===== src/rtl/dispense_pkg.sv =====
// Shared types and helpers for the dispense sequencer.
package dispense_pkg;

    localparam logic [2:0] ENC_IDLE     = 3'd0;
    localparam logic [2:0] ENC_WAIT_POS = 3'd1;
    localparam logic [2:0] ENC_FILL     = 3'd2;
    localparam logic [2:0] ENC_RETURN   = 3'd3;
    localparam logic [2:0] ENC_FAULT    = 3'd4;

    typedef enum logic [2:0] {
        IDLE     = ENC_IDLE,
        WAIT_POS = ENC_WAIT_POS,
        FILL     = ENC_FILL,
        RETURN   = ENC_RETURN,
        FAULT    = ENC_FAULT
    } disp_state_t;

    // Bits needed to hold values 0..max_val (at least one bit).
    function automatic int unsigned cnt_width(input int unsigned max_val);
        return (max_val < 2) ? 1 : $clog2(max_val + 1);
    endfunction

endpackage


===== src/rtl/rise_detect.sv =====
// Single-flop rising-edge detector: rise = in & ~in_q.
module rise_detect (
    input  logic clk,
    input  logic rst_n,
    input  logic sig_in,
    output logic rise
);

    logic sig_q;
    logic sig_d;

    always_comb sig_d = sig_in;

    // Previous-cycle copy of the input.
    always_ff @(posedge clk or negedge rst_n) begin
        if (!rst_n) sig_q <= 1'b0;
        else        sig_q <= sig_d;
    end

    assign rise = sig_in & ~sig_q;

endmodule


===== src/rtl/dispense_sequencer.sv =====
// Dispense sequencer: drives the motor controller's t input through
// WAIT_POS -> FILL -> RETURN for each requested portion.
// Optional motion watchdog and FAULT state: define DISPENSE_WATCHDOG_EN.
module dispense_sequencer
    import dispense_pkg::*;
#(
    parameter int unsigned PORTIONS_W    = 4,
    parameter int unsigned FILL_TICKS    = 1000,
    parameter int unsigned TIMEOUT_TICKS = 100000
) (
    input  logic                  CLK,
    input  logic                  RST_N,
    input  logic                  start,
    input  logic [PORTIONS_W-1:0] portions,
    input  logic                  abort,
    input  logic                  fill_start,
    input  logic                  cycle_done,
    output logic                  t,
    output logic                  busy,
    output logic                  done,
    output logic                  fault,
    output logic [PORTIONS_W-1:0] remaining
);

    localparam int unsigned DW = cnt_width(FILL_TICKS - 1);

    disp_state_t           state_q, state_d;
    logic [DW-1:0]         dwell_q, dwell_d;
    logic [PORTIONS_W-1:0] remaining_q, remaining_d;
    logic [PORTIONS_W-1:0] rem_dec;
    logic                  t_q, t_d;
    logic                  busy_q, busy_d;
    logic                  done_q, done_d;
    logic                  fault_q, fault_d;
    logic                  fill_rise, done_rise;
    logic                  wd_expired;

    rise_detect u_fill_rise (
        .clk    (CLK),
        .rst_n  (RST_N),
        .sig_in (fill_start),
        .rise   (fill_rise)
    );

    rise_detect u_done_rise (
        .clk    (CLK),
        .rst_n  (RST_N),
        .sig_in (cycle_done),
        .rise   (done_rise)
    );

    assign rem_dec = remaining_q - PORTIONS_W'(1);

`ifdef DISPENSE_WATCHDOG_EN
    localparam int unsigned WD_W = cnt_width(TIMEOUT_TICKS);

    logic [WD_W-1:0] wd_q, wd_d;

    assign wd_expired = (wd_q == WD_W'(TIMEOUT_TICKS - 1));

    // Watchdog: counts cycles in a motion state, clears on any state change, saturates.
    always_comb begin
        wd_d = '0;
        if (state_d == state_q && (state_q == WAIT_POS || state_q == RETURN)) begin
            wd_d = (wd_q == '1) ? wd_q : wd_q + WD_W'(1);
        end
    end

    // Watchdog counter register.
    always_ff @(posedge CLK or negedge RST_N) begin
        if (!RST_N) wd_q <= '0;
        else        wd_q <= wd_d;
    end
`else
    assign wd_expired = 1'b0;

    if (TIMEOUT_TICKS == 0) begin : g_timeout_unused
    end
`endif

    // Next-state, counters and registered-output values.
    always_comb begin
        state_d     = state_q;
        dwell_d     = dwell_q;
        remaining_d = remaining_q;
        done_d      = 1'b0;

        case (state_q)
            IDLE: begin
                if (start) begin
                    if (portions != '0) begin
                        remaining_d = portions;
                        state_d     = WAIT_POS;
                    end else begin
                        done_d = 1'b1;
                    end
                end
            end
            WAIT_POS: begin
                if (fill_rise) begin
                    state_d = FILL;
                    dwell_d = DW'(FILL_TICKS - 1);
                end else if (wd_expired) begin
                    state_d = FAULT;
                end
            end
            FILL: begin
                if (dwell_q == '0) state_d = RETURN;
                else               dwell_d = dwell_q - DW'(1);
            end
            RETURN: begin
                if (done_rise) begin
                    remaining_d = rem_dec;
                    if (rem_dec == '0) begin
                        state_d = IDLE;
                        done_d  = 1'b1;
                    end else begin
                        state_d = WAIT_POS;
                    end
                end else if (wd_expired) begin
                    state_d = FAULT;
                end
            end
            FAULT:   state_d = FAULT;
            default: state_d = IDLE;
        endcase

        if (abort) begin
            state_d     = IDLE;
            dwell_d     = '0;
            remaining_d = '0;
            done_d      = 1'b0;
        end

        // Outputs follow the next state so they are registered, not decoded.
        t_d    = (state_d == WAIT_POS) || (state_d == RETURN);
        busy_d = (state_d == WAIT_POS) || (state_d == FILL) || (state_d == RETURN);
`ifdef DISPENSE_WATCHDOG_EN
        fault_d = (state_d == FAULT);
`else
        fault_d = 1'b0;
`endif
    end

    // State, counter and output registers.
    always_ff @(posedge CLK or negedge RST_N) begin
        if (!RST_N) begin
            state_q     <= IDLE;
            dwell_q     <= '0;
            remaining_q <= '0;
            t_q         <= 1'b0;
            busy_q      <= 1'b0;
            done_q      <= 1'b0;
            fault_q     <= 1'b0;
        end else begin
            state_q     <= state_d;
            dwell_q     <= dwell_d;
            remaining_q <= remaining_d;
            t_q         <= t_d;
            busy_q      <= busy_d;
            done_q      <= done_d;
            fault_q     <= fault_d;
        end
    end

    assign t         = t_q;
    assign busy      = busy_q;
    assign done      = done_q;
    assign fault     = fault_q;
    assign remaining = remaining_q;

endmodule


===== config.mk =====
export PLATFORM = asap7
export DESIGN_NAME = dispense_sequencer
export DESIGN_NICKNAME = d
export VERILOG_FILES = /design/src/rtl/dispense_pkg.sv /design/src/rtl/rise_detect.sv /design/src/rtl/dispense_sequencer.sv
export SDC_FILE = /design/constraint.sdc
export NUM_CORES = 1
export LEC_CHECK = 0
export ABC_CLOCK_PERIOD_IN_PS = 380
export CORE_AREA = 1 1 6.9 9.4
export CORNER = WC
export CTS_CLUSTER_DIAMETER = 25
export DETAILED_ROUTE_END_ITERATION = 8
export DIE_AREA = 0 0 7.9 10.4
export DONT_BUFFER_PORTS = 1
export HOLD_SLACK_MARGIN = 15.0
export SKIP_LAST_GASP = 1
export SLEW_MARGIN = 20
export SYNTH_ARGS = -nofsm -noshare
export SYNTH_HDL_FRONTEND = slang
export SYNTH_HIERARCHICAL = 1
export SYNTH_MINIMUM_KEEP_SIZE = 0
export SYNTH_SLANG_ARGS = --single-unit

===== constraint.sdc =====
# times in ps, capacitances in fF
create_clock -name CLK -period 380 [get_ports CLK]
set_input_delay 0 -clock CLK [delete_from_list [all_inputs] [get_ports CLK]]
set_output_delay 0 -clock CLK [all_outputs]
set_load 5 [all_outputs]

==> flow_metrics.tcl, run 1 <==
set metrics [dict create \
    arrival_ps 426 \
    clockBufferDepth 2 \
    post-route-min-period_ps 379.5 \
    synth_warnings 34 \
    synth_cell_types 33 \
    grt_pass1_wl_um 721 \
    setup_tns_ps 0 \
    yosysMostFrequentCell "DFFASRHQNx1" \
    max_cap_violations 0 \
    fin_ws_ps 0.4877 \
    die_h_um 10.40 \
    pin_count 18 \
    seq_power_share_pct 36.2 \
    synth_area_leaders "DFFASRHQNx1 (39%), NOR2x1 (5.5%), OR3x1 (4.7%), INVx1 (3.8%), AO21x1 (3.4%)" \
    regArea_um2 7.961 \
    worst_pin_slew_ps 145.8 \
    drt_iter0_markers 20 \
    switchingPower_uw 48.51 \
    finalHoldViolations 12 \
    cts_tree "done" \
    antenna-diode-count 0 \
    hpwlAfterDp_um 297.4 \
    r2r_slack_ps 0.5 \
    critPathKind "flip-flop to flip-flop" \
    port_buffers 0 \
    startpoint "dwell_q[7]$_DFFE_PN0P_" \
    wirelength_um 453 \
    grt_max_degree 22 \
    gp_congestion 0.4975 \
    skew_ps 6.113 \
    ant_nets 0 \
    pwr-share-clk_pct 19.8 \
    fmax_mhz 2635 \
    n_fill_cell 284 \
    synthArstFlopShare_pct 100.0 \
    syn_inst 153 \
    crit_chain "AND5x1 > AND4x2 > AND3x4 > OR3x1 > AO32x1" \
    grt_pass1_vias 1566 \
    synth_top_area_share_pct 38.64 \
    track_usage_pct 6.948 \
    p_comb_share_pct 44.0 \
    synthTopCellsByCount "DFFASRHQNx1 (21), INVx1 (18), NOR2x1 (13)" \
    final_core_util_pct 56.33 \
    viasPerCell 6.089 \
    rows 30 \
    drc 0 \
    cts_buffers 3 \
    min_path_type "input pin to flip-flop" \
    p_leak_uw 0.2743 \
    first_pass_iters 2 \
    timing.rr.start "dwell_q[7]$_DFFE_PN0P_" \
    synth.cell_area_um2 20.60 \
    multi_input_area_um2 10.21 \
    post-place-ws_ps -1.610 \
    clockRootBuffer "BUFx2" \
    cpLargestDelayFamily "simple AND/OR/NAND/NOR gates" \
    holdBufCountCts 35 \
    nets 231 \
    vdd_drop_max_uv 2519 \
    setup_viol 0 \
    die_w_um 7.900 \
    critPathLaunchType "flip-flop" \
    synth_area_per_cell_um2 0.1347 \
    grt_overflow 0 \
    h-tree-depth 1 \
    synth_top_area_cell "DFFASRHQNx1" \
    avgRoutedWirePerCell_um 1.618 \
    synth_seq_cells 21 \
    violations "hold timing" \
    core_um2 47.24 \
    dpl_cell_area_um2 22.83 \
    whs_ps -94.77 \
    clkLatencyLatePin_ps 71 \
    drive_gt1_share_pct 39.09 \
    end_kind "flip-flop" \
    vias 1705 \
    status "finished, violations left" \
    max_slew_margin_pct 54.44 \
    crit_buf_inv 0 \
    worstPathMaxFanout 5 \
    required_ps 426 \
    initial_core_util_pct 43.61 \
    internal_power_uw 73.92 \
    finish.instance_area_um2 26.61 \
    dieArea_um2 82.16 \
    report.final.slew_viol_count 0 \
    rsz0062_at_grt "true" \
    period_share_pct 99.87 \
    area_growth_pct 29.15 \
    min-delay-start "abort" \
    synth_seq_area_share_pct 38.64 \
    p_per_area_nw_per_um2 4611 \
    clock-sinks 21 \
    p_sw_share_pct 39.53 \
    critPathSlowestCell "DFFASRHQNx1" \
    clkSlewWorstSetupHoldPaths_ps 57 \
    ys.flop_type "DFFASRHQNx1" \
    cp_slowest_stage_delay_ps 100 \
]
[repair_timing]
| item | 4_1_cts | 5_1_grt |
|---|---|---|
| gates cloned | 1 | 1 |
| setup buffers | 2 | 6 |
| endpoints found under the hold margin | 42 | 12 |
| endpoints found under the setup margin | 6 | 12 |
| gates resized for setup | 1 | 4 |
| pin swaps | 1 | 8 |
[power groups by stage]
stage | clock network (uW) | logic [uW] | registers (uW)
global route | 25.8 | 56.3 | 44.8
detailed placement | 0 | 45.4 | 45.7
floorplan | 0 | 40.7 | 45.9
global placement | 0 | 44.9 | 45.6
CTS | 24.9 | 52.1 | 44.4
finish | 24.3 | 54.0 | 44.5
[through the flow]
stage                     hold slack, ps  cells  total power, uW
final                             -94.77    280            122.7
after global routing              -98.52    280            126.9
after CTS                         -96.18    273            121.4
after detailed placement          -27.67    231            91.09
after global placement            -27.70    231            90.46
after floorplan                   -28.25    171            86.61
[sequential cells by signal (all words and copies together) (netlist names)]
register,count
t,1
state_q,2
busy,1
u_fill_rise/sig_q,1
dwell_q,10
remaining,4
u_done_rise/sig_q,1
done,1
[metal layers]
metal / vias to the layer above / GRT usage [%] / wire, um / share of wire (%)
M3: 94 / 16.20 / 265 / 58
M5: 0 / 2.524 / 16 / 3.5
M7: - / 0 / 0 / 0
M1: 639 / - / - / -
M2: 955 / 13.27 / 134 / 30
M4: 17 / 1.309 / 36 / 7.9
M6: 0 / 0 / 0 / 0
[logic make-up after synthesis]
logic type / after synthesis / share of synthesized area [%]
and+or+nand+nor: 58 / 27.53
buffers and inverters: 35 / 12.38
AOI/OAI and AO/OA: 34 / 19.82
DFF: 21 / 38.64
other: 4 / 0.8493
xor gates and xnor gates: 1 / 0.7785
[cell type report]
class	count	share of cell area, %
tie cells	22	3.616
flip-flops and latches	21	29.92
repair buffers	60	17.21
clock buffers	4	1.096
multi-input cells	94	38.36
inverters	19	3.233
well taps	60	6.575
[worst register-to-register path: stages, from the launching register on]
cell and delay (ps):
DFFASRHQNx1 100, AND5x1 67, AND4x2 73, AND3x4 56, OR3x1 26, AO32x1 34
[cells in the final DEF, fill, tap and decap left out, types with 2 or more instances in the layout]
| master | instances |
|---|---|
| INVx2 | 2 |
| OA21x2 | 3 |
| NAND2x1 | 4 |
| DFFASRHQNx1 | 21 |
| AND4x1 | 5 |
| NOR2x1 | 12 |
| TIEHIx1 | 21 |
| BUFx6f | 2 |
| OA211x2 | 2 |
| AOI21x1 | 5 |
| BUFx2 | 58 |
| BUFx3 | 4 |
| AO21x1 | 8 |
| AND5x1 | 2 |
| AND4x2 | 4 |
| AND3x1 | 7 |
| AND2x4 | 2 |
| AOI211x1 | 4 |
| OR4x1 | 2 |
| OAI21x1 | 3 |
| AND2x2 | 3 |
| INVx1 | 17 |
| OR3x1 | 11 |
| AO32x1 | 5 |
| OAI22x1 | 2 |
| NAND2x2 | 2 |
[path summary, 6_finish.rpt]
check                                            to  cells after the start
setup / recovery             dwell_q[4]$_DFFE_PN0P_                      5
hold / removal                       busy$_DFF_PN0_                      1
setup reg to reg             dwell_q[4]$_DFFE_PN0P_                      5
hold reg to reg              dwell_q[5]$_DFFE_PN0P_                      1
max in group asynchronous    dwell_q[5]$_DFFE_PN0P_                      5
min in group asynchronous  remaining[0]$_DFFE_PN0P_                      5
Power figures use the tool's default switching activity.
==> run 2: changes to the inputs <==
==> constraint.sdc (replaced) <==
# times in ps, capacitances in fF
create_clock -name CLK -period 380 [get_ports CLK]
set_input_delay 0 -clock CLK [delete_from_list [all_inputs] [get_ports CLK]]
set_output_delay 0 -clock CLK [all_outputs]
set_load 1 [all_outputs]
==> run 2 against run 1 <==
Effect of this change:
- the run ends with hold timing, setup timing unresolved
- clock skew grew 1.2 ps
- via count shrank 3.3%
- sequential share of layout area increased by 0.25 points
- clock-buffer cell count did not move
- cell count down 1.4%
- largest power group unchanged
==> flow_metrics.tcl, run 2 (same netlist as run 1, synthesis figures left out) <==
set metrics [dict create \
    cts_buffers 3 \
    worst_pin_slew_ps 150.8 \
    mostFrequentLayoutCells "BUFx2 (53), DFFASRHQNx1 (21), TIEHIx1 (21), INVx1 (17), NOR2x1 (12)" \
    cts_tree "done" \
    holdPathEnd "busy$_DFF_PN0_" \
    port_buffers 0 \
    drt_iter0_markers 22 \
    timing.rr.start "state_q[1]$_DFF_PN0_" \
    rows 30 \
    violations "hold timing, setup timing" \
    avgRoutedWirePerCell_um 1.598 \
    r2r_slack_ps -6 \
    hpwlAfterDp_um 304.4 \
    finalHoldViolations 12 \
    fmax_mhz 2590 \
    r2r-end "dwell_q[6]$_DFFE_PN0P_" \
    track_usage_pct 6.915 \
    pin_count 18 \
    whs_ps -95.49 \
    core_um2 47.24 \
    crit_top_cell "OR3x1" \
    max_slew_margin_pct 52.86 \
    regMostFlops "dwell_q" \
    drive_gt1_share_pct 37.50 \
    worstPathMaxFanout 11 \
    dieArea_um2 82.16 \
    critPathLaunchType "flip-flop" \
    required_ps 421 \
    period_share_pct 101.6 \
    antenna-diode-count 0 \
    min-delay-start "abort" \
    vias 1648 \
    setup_viol 7 \
    grt_pass1_wl_um 719 \
    skew_ps 7.269 \
    nets 227 \
    vdd_drop_max_uv 1911 \
    clkSlewWorstSetupHoldPaths_ps 57 \
    ant_nets 0 \
    reg2reg_depth 6 \
    status "finished, violations left" \
    finish.instance_area_um2 26.39 \
    end_kind "flip-flop" \
    dpl_cell_area_um2 22.83 \
    cp_slowest_stage_delay_ps 108 \
    post-route-min-period_ps 386.0 \
    rsz0062_at_grt "true" \
    min_path_type "input pin to flip-flop" \
    wirelength_um 441 \
    fin_ws_ps -6.034 \
    p_leak_uw 0.2679 \
    viasPerCell 5.971 \
    area_growth_pct 28.09 \
    grt_max_degree 22 \
    holdBufCountCts 35 \
    clockBufferDepth 2 \
    drc 0 \
    arrival_ps 427 \
    post-place-ws_ps -6.523 \
    clockRootBuffer "BUFx2" \
    clock-sinks 21 \
    die_h_um 10.40 \
    first_pass_iters 3 \
    max_cap_violations 0 \
    largest_register_ffs 10 \
    critPathSlowestCell "DFFASRHQNx1" \
    critPathKind "flip-flop to flip-flop" \
    setup_tns_ps -22.98 \
    gp_congestion 0.4967 \
    grt_overflow 0 \
    p_per_area_nw_per_um2 4547 \
    crit_chain "BUFx3 > XNOR2x2 > OR3x1 > BUFx6f > OR3x1 > AOI221x1" \
    die_w_um 7.900 \
    report.final.slew_viol_count 0 \
    initial_core_util_pct 43.61 \
    grt_pass1_vias 1557 \
    min_delay_path_depth 1 \
    clkLatencyLatePin_ps 71 \
    mostFrequentLayoutCell "BUFx2" \
    h-tree-depth 1 \
]
## run 2: layer usage
layer | vias up | wire (um) | track usage, %
M7 | - | 0 | 0
M6 | 0 | 0 | 0
M5 | 0 | 12 | 2.373
M4 | 10 | 32 | 1.204
M3 | 80 | 260 | 16.35
M2 | 927 | 136 | 13.15
M1 | 631 | - | -
## run 2: worst max-delay path, delay by kind of cell (launching register included)
family	cells	cell delay, ps
DFF	1	108
xor gates and xnor gates	1	52
and+or+nand+nor	2	95
buffers and inverters	2	74
AOI/OAI and AO/OA	1	25
## run 2: through the flow
stage	util [%]	hold WS (ps)	std cells	power, uW
after floorplan	-	-28.25	171	84.12
after global placement	48.33	-27.70	231	88.01
after detailed placement	48.33	-27.63	231	88.57
after CTS	55.12	-96.30	274	118.5
after global routing	55.86	-99.34	276	124.1
final	55.86	-95.49	276	120.0
## run 2: repair_timing
item | CTS | global route
setup buffers | 3 | 2
gates resized for setup | 1 | 3
gates cloned | 1 | 0
endpoints found under the hold margin | 42 | 12
pin swaps | 1 | 4
setup endpoints to repair | 7 | 14
## run 2: cell type report
cell class / instances / area, um^2
repair buffers: 56 / 4.301
inverters: 19 / 0.8602
fillers: 270 / 20.85
well taps: 60 / 1.750
multi-input cells: 94 / 10.26
tie cells: 22 / 0.9623
clock buffers: 4 / 0.2916
flip-flops and latches: 21 / 7.961
## run 2: worst max-delay path by stage
| stage | startpoint | end | slack [ps] |
|---|---|---|---|
| final | state_q[1]$_DFF_PN0_ | dwell_q[6]$_DFFE_PN0P_ | -6 |
| after global routing | state_q[1]$_DFF_PN0_ | dwell_q[7]$_DFFE_PN0P_ | -13 |
| after CTS | state_q[2]$_DFF_PN0_ | dwell_q[6]$_DFFE_PN0P_ | 1 |
| after detailed placement | state_q[1]$_DFF_PN0_ | remaining[0]$_DFFE_PN0P_ | -7 |
| after global placement | state_q[1]$_DFF_PN0_ | remaining[0]$_DFFE_PN0P_ | -2 |
| after floorplan | dwell_q[1]$_DFFE_PN0P_ | dwell_q[3]$_DFFE_PN0P_ | -53 |
## run 2: where the power goes
part | internal (uW) | total [uW] | switching (uW)
clock network | 8.36 | 24.0 | 15.6
registers | 40.5 | 44.2 | 3.64
logic | 25.1 | 51.8 | 26.5
==> run 3: changes to the inputs <==
--- a/config.mk
+++ b/config.mk
@@ -6,11 +6,11 @@
 export NUM_CORES = 1
 export LEC_CHECK = 0
 export ABC_CLOCK_PERIOD_IN_PS = 380
-export CORE_AREA = 1 1 6.9 9.4
+export CORE_AREA = 1 1 7.1 9.7
 export CORNER = WC
 export CTS_CLUSTER_DIAMETER = 25
 export DETAILED_ROUTE_END_ITERATION = 8
-export DIE_AREA = 0 0 7.9 10.4
+export DIE_AREA = 0 0 8.1 10.7
 export DONT_BUFFER_PORTS = 1
 export HOLD_SLACK_MARGIN = 15.0
 export SKIP_LAST_GASP = 1
==> run 3 against run 2 <==
Effect of this change:
- the flow still finishes with violations (hold timing, setup timing)
- total power up 1.9%
- setup slack improved by 4.4 ps
- combinational power increased by 3%
- critical endpoint is now remaining[0]$_DFFE_PN0P_
- largest cell class unchanged
==> flow_metrics.tcl, run 3 (same netlist as run 1, synthesis figures left out) <==
set metrics [dict create \
    core_um2 50.62 \
    clock-sinks 21 \
    max_slew_margin_pct 55.44 \
    wirelength_um 454 \
    pin_count 18 \
    rsz0062_at_grt "true" \
    critPathKind "flip-flop to flip-flop" \
    avgRoutedWirePerCell_um 1.566 \
    report.final.slew_viol_count 0 \
    seq_power_share_pct 36.5 \
    mostFrequentLayoutCell "BUFx2" \
    max_cap_violations 0 \
    whs_ps -94.65 \
    internal_power_uw 75.38 \
    die_h_um 10.70 \
    cp_slowest_stage_delay_ps 130 \
    clockBufferDepth 2 \
    critPathSlowestCell "DFFASRHQNx1" \
    viasPerCell 5.755 \
    finish.instance_area_um2 27.48 \
    worst_pin_slew_ps 142.6 \
    antenna-diode-count 0 \
    mostFrequentLayoutCells "BUFx2 (60), DFFASRHQNx1 (21), TIEHIx1 (21), INVx1 (17), OR3x1 (11)" \
    vias 1669 \
    p_comb_share_pct 43.8 \
    skew_ps 7.523 \
    fmax_mhz 2620 \
    arrival_ps 427 \
    ant_nets 0 \
    area_growth_pct 33.40 \
    grt_max_degree 22 \
    required_ps 426 \
    cts_buffers 3 \
    status "finished, violations left" \
    rows 31 \
    port_buffers 0 \
    post-route-min-period_ps 381.7 \
    initial_core_util_pct 40.70 \
    crit_chain "BUFx3 > OR4x1 > NAND2x2 > AO21x1 > OA211x2" \
    drt_iter0_markers 30 \
    min_path_type "input pin to flip-flop" \
    clockRootBuffer "BUFx2" \
    cts_tree "done" \
    grt_pass1_wl_um 716 \
    period_share_pct 100.4 \
    end_kind "flip-flop" \
    first_pass_iters 4 \
    drive_gt1_share_pct 42.54 \
    p_sw_share_pct 38.13 \
    h-tree-depth 1 \
    p_leak_uw 0.2909 \
    finalHoldViolations 12 \
    largest_register_ffs 10 \
    worstPathMaxFanout 6 \
    grt_overflow 0 \
    fin_ws_ps -1.661 \
    clkLatencyLatePin_ps 72 \
    pwr-share-clk_pct 19.7 \
    track_usage_pct 6.448 \
    vdd_drop_max_uv 962.6 \
    placedCellCount 233 \
    nets 239 \
    regMostFlops "dwell_q" \
    stdcell_count 290 \
    clkSlewWorstSetupHoldPaths_ps 58 \
    critPathLaunchType "flip-flop" \
    setup_tns_ps -1.661 \
    p_per_area_nw_per_um2 4450 \
    grt_pass1_vias 1582 \
    die_w_um 8.100 \
    switchingPower_uw 46.64 \
    holdBufCountCts 35 \
    hpwlAfterDp_um 291.7 \
    drc 0 \
    setup_viol 1 \
    dpl_cell_area_um2 22.82 \
    gp_congestion 0.5322 \
    violations "hold timing, setup timing" \
    dieArea_um2 86.67 \
]
-- run 3: per-layer routing --
metal  track usage, %  vias up  wire (um)
M4              1.897       15         32
M7                  0        -          0
M1                  -      657          -
M5              1.662        0         11
M2              12.01      917        154
M6                  0        0          0
M3              15.41       80        255
-- run 3: worst paths after layout --
| check | end | cells after the start | from | slack, ps |
|---|---|---|---|---|
| min in group asynchronous | busy$_DFF_PN0_ | 5 | RST_N | 29 |
| max | remaining[0]$_DFFE_PN0P_ | 5 | t$_DFF_PN0_ | -2 |
| max reg2reg | remaining[0]$_DFFE_PN0P_ | 5 | t$_DFF_PN0_ | -2 |
| min reg2reg | dwell_q[5]$_DFFE_PN0P_ | 1 | dwell_q[5]$_DFFE_PN0P_ | 101 |
| max in group asynchronous | dwell_q[5]$_DFFE_PN0P_ | 5 | RST_N | 308 |
| min | busy$_DFF_PN0_ | 1 | abort | -95 |
-- run 3: metrics by stage --
| stage | utilization, % | setup slack [ps] | power [uW] |
|---|---|---|---|
| 6_report | 54.29 | -1.661 | 122.3 |
| 5_1_grt | 54.29 | -12.65 | 126.6 |
| 4_1_cts | 52.45 | -2.955 | 119.2 |
| 3_5_place_dp | 45.07 | -13.22 | 87.56 |
| 3_3_place_gp | 45.07 | -9.247 | 87.02 |
| 2_1_floorplan | - | -52.65 | 84.12 |
-- run 3: what timing repair did --
item                       in CTS  in global routing
setup buffers                   7                  8
gates resized for setup         6                  7
pin swaps                       6                 16
hold endpoints to repair       42                 12
gates cloned                    1                  2
setup endpoints to repair      15                 15
-- run 3: power groups by stage --
stage	clock network, uW	logic, uW	registers (uW)
CTS	24.8	49.8	44.6
floorplan	0	38.2	45.9
finish	24.2	53.6	44.6
global route	25.7	55.9	45.0
detailed placement	0	41.8	45.7
global placement	0	41.4	45.7
-- run 3: area by class of cell --
type                            count  area, um^2
Clock buffer                        4      0.2916
Tap cell                           62       1.808
Fill cell                         276       23.14
Multi-Input combinational cell     95       10.44
Timing Repair Buffer               67       5.161
Sequential cell                    21       7.961
Inverter                           19      0.8602
Tie cell                           22      0.9623
-- run 3: worst max-delay path, delay by kind of cell (launching register included) --
kind | cells | cell delay (ps)
AO/OA/AOI/OAI | 2 | 70
buffers and inverters | 1 | 52
flip-flops | 1 | 130
AND/OR/NAND/NOR | 2 | 102
